--- config.mk ---
export PLATFORM = asap7
export DESIGN_NAME = mem_stage
export DESIGN_NICKNAME = d
export VERILOG_FILES = /design/src/rtl/mem_stage.sv
export SDC_FILE = /design/constraint.sdc
export NUM_CORES = 1
export LEC_CHECK = 0
export ABC_CLOCK_PERIOD_IN_PS = 985
export BUFFER_PORTS_ARGS = -buffer_cell BUFx2_ASAP7_75t_R
export CAP_MARGIN = 20
export CORE_ASPECT_RATIO = 1.75
export CORE_MARGIN = 1.5
export CORE_UTILIZATION = 55
export CORNER = WC
export CTS_BUF_LIST = BUFx8_ASAP7_75t_R BUFx16f_ASAP7_75t_R
export CTS_CLUSTER_DIAMETER = 30
export DETAILED_ROUTE_END_ITERATION = 10
export MAX_ROUTING_LAYER = M5
export PLACE_DENSITY = 0.95
export SYNTH_ARGS = -nofsm -noshare
export SYNTH_HDL_FRONTEND = slang
export SYNTH_SLANG_ARGS = --single-unit
--- constraint.sdc ---
# times in ps, capacitances in fF
create_clock -name clk -period 985 [get_ports clk]
set_input_delay 98.5 -clock clk [delete_from_list [all_inputs] [get_ports clk]]
set_output_delay 98.5 -clock clk [all_outputs]
set_load 3 [all_outputs]
--- src/rtl/mem_stage.sv ---
// Memory pipeline stage: passes ALU results to writeback or performs one LW/SW data-memory access.
// Optional MEM_TIMEOUT_EN aborts an access after TIMEOUT_CYC cycles without mem_ack and sets sticky err.
module mem_stage #(
    parameter int unsigned TIMEOUT_CYC = 16
) (
    input  logic        clk,
    input  logic        rst_n,
    input  logic        in_valid,
    input  logic [5:0]  opcode,
    input  logic [31:0] alu_res,
    input  logic [31:0] store_data,
    input  logic [4:0]  dest_reg,
    output logic        in_ready,
    output logic        mem_req,
    output logic        mem_we,
    output logic [31:0] mem_addr,
    output logic [31:0] mem_wdata,
    input  logic        mem_ack,
    input  logic [31:0] mem_rdata,
    output logic        wb_valid,
    output logic        wb_we,
    output logic [4:0]  wb_reg,
    output logic [31:0] wb_data,
    output logic        err
);

    localparam int unsigned DW = 32;
    localparam int unsigned RW = 5;
    localparam int unsigned OW = 6;

    localparam logic [OW-1:0] OP_RTYPE = 6'b000000;
    localparam logic [OW-1:0] OP_ADDI  = 6'b001000;
    localparam logic [OW-1:0] OP_ANDI  = 6'b001100;
    localparam logic [OW-1:0] OP_LW    = 6'b100011;
    localparam logic [OW-1:0] OP_SW    = 6'b101011;

    typedef enum logic [1:0] {
        S_IDLE   = 2'd0,
        S_ACCESS = 2'd1,
        S_WB     = 2'd2
    } state_t;

    state_t        state, state_nxt;
    logic          is_mem_c, writes_c, timeout_c;
    logic          mem_we_nxt, wb_we_nxt;
    logic [DW-1:0] mem_addr_nxt, mem_wdata_nxt, wb_data_nxt;
    logic [RW-1:0] wb_reg_nxt;

    assign is_mem_c = (opcode == OP_LW) || (opcode == OP_SW);
    assign writes_c = (opcode == OP_RTYPE) || (opcode == OP_ADDI) || (opcode == OP_ANDI);

`ifdef MEM_TIMEOUT_EN
    localparam int unsigned CW = $clog2(TIMEOUT_CYC + 1);

    logic [CW-1:0] tmo_cnt;

    // Limit reached on this edge without ack; an ack on the same edge takes priority.
    assign timeout_c = (state == S_ACCESS) && !mem_ack
                       && ((32'(tmo_cnt) + 32'd1) >= TIMEOUT_CYC);

    always_ff @(posedge clk or negedge rst_n) begin
        if (!rst_n) begin
            tmo_cnt <= '0;
            err     <= 1'b0;
        end else begin
            if (state == S_ACCESS && !mem_ack && !timeout_c) begin
                tmo_cnt <= tmo_cnt + CW'(1);
            end else begin
                tmo_cnt <= '0;
            end
            if (timeout_c) begin
                err <= 1'b1;
            end
        end
    end
`else
    assign timeout_c = 1'b0;
    assign err       = 1'b0;
`endif

    // State and registered outputs
    always_ff @(posedge clk or negedge rst_n) begin
        if (!rst_n) begin
            state     <= S_IDLE;
            mem_req   <= 1'b0;
            mem_we    <= 1'b0;
            mem_addr  <= '0;
            mem_wdata <= '0;
            wb_valid  <= 1'b0;
            wb_we     <= 1'b0;
            wb_reg    <= '0;
            wb_data   <= '0;
        end else begin
            state     <= state_nxt;
            mem_req   <= (state_nxt == S_ACCESS);
            mem_we    <= mem_we_nxt;
            mem_addr  <= mem_addr_nxt;
            mem_wdata <= mem_wdata_nxt;
            wb_valid  <= (state_nxt == S_WB);
            wb_we     <= wb_we_nxt;
            wb_reg    <= wb_reg_nxt;
            wb_data   <= wb_data_nxt;
        end
    end

    // Next-state logic
    always_comb begin
        state_nxt = state;
        case (state)
            S_IDLE:   if (in_valid) state_nxt = is_mem_c ? S_ACCESS : S_WB;
            S_ACCESS: if (mem_ack || timeout_c) state_nxt = S_WB;
            S_WB:     state_nxt = S_IDLE;
            default:  state_nxt = S_IDLE;
        endcase
    end

    // Output and datapath next values; wb_we self-clears outside the WB cycle
    always_comb begin
        in_ready      = (state == S_IDLE);
        mem_we_nxt    = mem_we;
        mem_addr_nxt  = mem_addr;
        mem_wdata_nxt = mem_wdata;
        wb_reg_nxt    = wb_reg;
        wb_data_nxt   = wb_data;
        wb_we_nxt     = 1'b0;
        case (state)
            S_IDLE: begin
                if (in_valid) begin
                    wb_reg_nxt = dest_reg;
                    if (is_mem_c) begin
                        mem_addr_nxt  = {alu_res[DW-1:2], 2'b00};
                        mem_wdata_nxt = store_data;
                        mem_we_nxt    = (opcode == OP_SW);
                    end else begin
                        wb_data_nxt = alu_res;
                        wb_we_nxt   = writes_c && (dest_reg != '0);
                    end
                end
            end
            S_ACCESS: begin
                if (mem_ack && !mem_we) begin
                    wb_data_nxt = mem_rdata;
                    wb_we_nxt   = (wb_reg != '0);
                end
            end
            default: ;
        endcase
    end

endmodule

Word-level counts from Yosys, hierarchy flattened
Index checks and enable logic that the tools add are counted.

word-level totals
  output and inout port bits = 107
  word-level logic and storage cells = 45
  register bits = 105
  bits of input ports = 111

operators by class
  muxes and demuxes = 12
  reductions and logical operators = 14
  eq/ne operators = 10

operator list
  cell                count
  $mux 32             3
  $pmux 32 s2         1
  $eq 6x4->1 const B  2
  $eq 6x6->1 const B  2
  $reduce_bool 5->1   2
  $logic_not 6->1     1
  $mux 2              3
  $ne 2x2->1 const B  3
  $eq 2x1->1 const B  2
  $pmux 2 s2          1
  $reduce_and 4->1    1
  $logic_or 1x1->1    3
  $mux 1              3
  $reduce_and 3->1    1
  $eq 2x2->1 const B  1
  $logic_and 1x1->1   2
  $logic_not 2->1     1
  $pmux 1 s2          1
  $reduce_and 2->1    1
  $reduce_bool 2->1   1
  $logic_not 1->1     1

Logic depth before layout (Yosys ltp)
  depth in word-level cells = 7
  gate-level depth with buffers = 7
  gate-level depth less buffers = 4

Worst setup path after synthesis
Ideal clock, no wire load.

  kind = reg-to-reg
  start point = register state[0]
  end point = register wb_data[0]
  data arrival time = 342.7 ps
  period minus slack after synthesis = 380.8 ps
  stages on the path, launching flop included = 7
  data required time = 946.9 ps
  setup time = 38.1 ps
  path buffers = 2
  setup slack = 604.2 ps
  cells stage by stage = DFFASRHQNx1 -> INVx1 -> AND4x1 -> BUFx2 -> NOR2x2 -> BUFx3 -> OAI21x1

between the ends
  word-level cells in the longest chain between the ends = 3
  elaborated cells on any way between the ends = 8
  those cells by class = 4 x eq/ne; 1 x mux; 3 x reduce/logical

ends and longest elaborated chain
  element                                                           line  text
  start, declared                                                   43    state_t state, state_nxt;
  start signal, assigned                                            94    state <= state_nxt;
  $eq 2x1->1 / $logic_not 2->1 (equally long branches)              126   case (state)
  $ne 2x2->1 (no line) / $reduce_bool 2->1 (equally long branches)  --
  $reduce_and 4->1 (no line)                                        --
  end signal, assigned                                              102   wb_data <= wb_data_nxt;
  end, declared                                                     23    output logic [31:0] wb_data,

Parallel ways exist; a longest one is shown, timed or not.
A chain may end at the register's enable or synchronous reset.

Worst setup path after layout
  start point = register state[1]
  end point = register wb_data[21]

The elaborated chain is that of the path after synthesis.

==> flow_metrics.py <==
metrics = {
    "cts": {
        "clkTransAtPathRegs_ps": 33,
        "cts_sinks": 103,
        "postCtsSetupRepairBufs": 0,
        "cts_made_buffers": 9,
        "hold_buffers": 0,
        "cts_tree": "built",
        "ctsLongestPathBuffers": 2,
        "clkLatencyLatePin_ps": 78,
        "clock-root-buffer": "BUFx8",
        "cts.repair.resized": 0,
        "htreeDepth": 3,
    },
    "floorplan": {
        "start_util": 0.561,
        "die_x_um": 11.9,
        "ioPinCount": 218,
        "num_rows": 57,
        "core_sq_um": 136,
        "die_h_um": 18.6,
        "die-area_sq_um": 221,
    },
    "timing": {
        "fin_tns_setup_ps": 0,
        "clock_skew_ps": 4.72,
        "rsz0062_at_grt": "false",
        "final_hold_viol_count": 0,
        "worst_pin_slew_ps": 291,
        "clock.fmax_mhz": 1410,
        "slew-limit-headroom": 0.0921,
        "timing.hold.ws_ps": 44.5,
        "drv_slew": 0,
        "finalCriticalPeriod_ps": 708,
        "period_share": 0.719,
        "setup_viol": 0,
    },
    "routing": {
        "antenna_left": 0,
        "drtIter0Drc": 194,
        "wl_per_cell_um": 1.99,
        "drt-vias-per-instance": 6.08,
        "vias": 5777,
        "drt_wl_total_um": 1890,
        "firstDrtPassIters": 4,
        "drc": 0,
    },
    "yosys": {
        "synth_compound_area_frac": 0.189,
        "ys_ff_latch": 103,
        "synth_area_per_cell_sq_um": 0.143,
        "synth_comb_area_leader": "compound AO/OA/AOI/OAI gates",
        "async_flop_share": 1.00,
        "yosys.area_share.simple": 0.171,
        "synth.distinct_cells": 28,
        "synth-xor-area-share": 0,
        "synthFlopType": "DFFASRHQNx1",
        "synth_cells": 534,
        "syn-cell-area_sq_um": 76.4,
        "yosysWarnings": 1,
        "seq_area_frac_synth": 0.511,
        "synth_fa_ha_area_frac": 0,
    },
    "worst_setup_path": {
        "start_kind": "flip-flop",
        "cp-startpoint": "state[1]$_DFF_PN0_",
        "required_ps": 1028,
        "cp_top_family": "buffers and inverters",
        "crit_type": "reg2reg",
        "path_buf_inv": 3,
        "cp-end-kind": "flip-flop",
        "cp_num_cells": 6,
        "worstRegToRegCells": 6,
        "cpMostUsedCell": "BUFx2",
        "cp.arrival_ps": 752,
        "r2r-end": "wb_data[21]$_DFFE_PN0P_",
        "crit_chain": "BUFx2, AND4x1, BUFx2, NOR2x2, BUFx2, OAI21x1",
        "crit_path_max_fanout": 36,
        "reg2reg_slack_ps": 277,
        "cpPeakStageDelay_ps": 125,
        "crit_end": "wb_data[21]$_DFFE_PN0P_",
        "worstReg2RegStart": "state[1]$_DFF_PN0_",
        "cp_slowest_cell": "NOR2x2",
    },
    "finish": {
        "drive_gt1_frac": 0.327,
        "final_cell_count_no_fill": 950,
        "final_cell_mix": "BUFx2 (216), INVx1 (109), DFFASRHQNx1 (103), TIEHIx1 (103), NOR2x1 (68)",
        "diodes": 0,
        "reg_top3": "mem_wdata: 32 flops, wb_data: 32 flops, mem_addr: 30 flops",
        "final_common_cell": "BUFx2",
        "fin_nets": 942,
        "areaGrowthSynthToFinish_pct": 27.9,
    },
    "power_and_ir_drop": {
        "power_density_nw_per_um2": 3070,
        "peakVddDrop_v": 0.000968,
        "leakagePower_nw": 850,
    },
    "global_route": {
        "grt.total_usage": 0.135,
        "grt_pass1_vias": 5640,
        "grt_pass1_wl_um": 2880,
        "grt-ovfl-total": 0,
        "grt_max_degree": 59,
    },
    "outcome": {
        "status": "finished, final reports clean",
    },
    "placement": {
        "io_buffers": 214,
        "place_inst": 934,
        "dpl.hpwl_um": 1520,
        "gp_congestion": 0.630,
    },
    "hold_path": {
        "hold_path.class": "in2reg",
    },
    "job": {
        "max-cap-violations": 0,
    },
}
-- cells by family after synthesis --
group / after synthesis
other: 2
flip-flops: 103
buffers and inverters: 148
AND/OR/NAND/NOR: 144
AO/OA/AOI/OAI: 137
-- worst min-delay path by stage --
stage	slack, ps	to	depth (start not counted)	startpoint
floorplan	70	mem_addr[10]$_DFFE_PN0P_	0	rst_n
global placement	99	wb_data[9]$_DFFE_PN0P_	2	wb_data[9]$_DFFE_PN0P_
detailed placement	100	wb_data[9]$_DFFE_PN0P_	2	wb_data[9]$_DFFE_PN0P_
CTS	45	mem_wdata[2]$_DFFE_PN0P_	2	store_data[2]
global route	41	mem_wdata[3]$_DFFE_PN0P_	2	store_data[3]
finish	44	mem_wdata[2]$_DFFE_PN0P_	2	store_data[2]
-- cell usage after synthesis, types with 2 or more instances --
cell / n / share of area
INVx1: 109 / 0.062
BUFx2: 21 / 0.020
OAI21x1: 32 / 0.049
DFFASRHQNx1: 103 / 0.51
AO21x1: 40 / 0.046
NAND2x1: 3 / 0.0034
BUFx3: 6 / 0.0069
AOI21x1: 33 / 0.050
OR3x1: 32 / 0.037
BUFx6f: 2 / 0.0038
NOR2x1: 68 / 0.078
AND3x1: 32 / 0.037
BUFx12f: 10 / 0.034
AO21x2: 29 / 0.039
-- power breakdown --
group	leakage (nW)	switching, mW	internal (mW)
Combinational	550	0.0585	0.0502
Clock	39.2	0.0340	0.0272
Sequential	261	0.0152	0.114
-- stage by stage --
step / total power [mW] / util / area, sq um / setup slack (ps)
floorplan: 0.202 / - / 81.0 / 604
global placement: 0.239 / 0.701 / 95.6 / 307
detailed placement: 0.241 / 0.701 / 95.6 / 293
CTS: 0.301 / 0.717 / 97.7 / 291
global route: 0.309 / 0.717 / 97.7 / 259
finish: 0.300 / 0.717 / 97.7 / 277
-- layer usage --
metal  GRT usage  wire (um)  part of all wire  up-vias
M5        0.0627        203              0.11        0
M3         0.214        926              0.49      467
M6             -          0                 0        0
M7             -          0                 0        -
M2         0.193        534              0.28     2996
M4        0.0367        227              0.12      153
M1             -          -                 -     2161
-- cell type report --
type	count	area, sq um
clock buffers	9	1.57
clock inverters	7	0.598
fillers	676	38.6
inverters	109	4.78
multi-input cells	281	27.5
flip-flops and latches	103	39.0
well taps	114	3.32
tie cells	106	4.64
repair buffers	221	16.2
(Power assumes the default switching activity.)
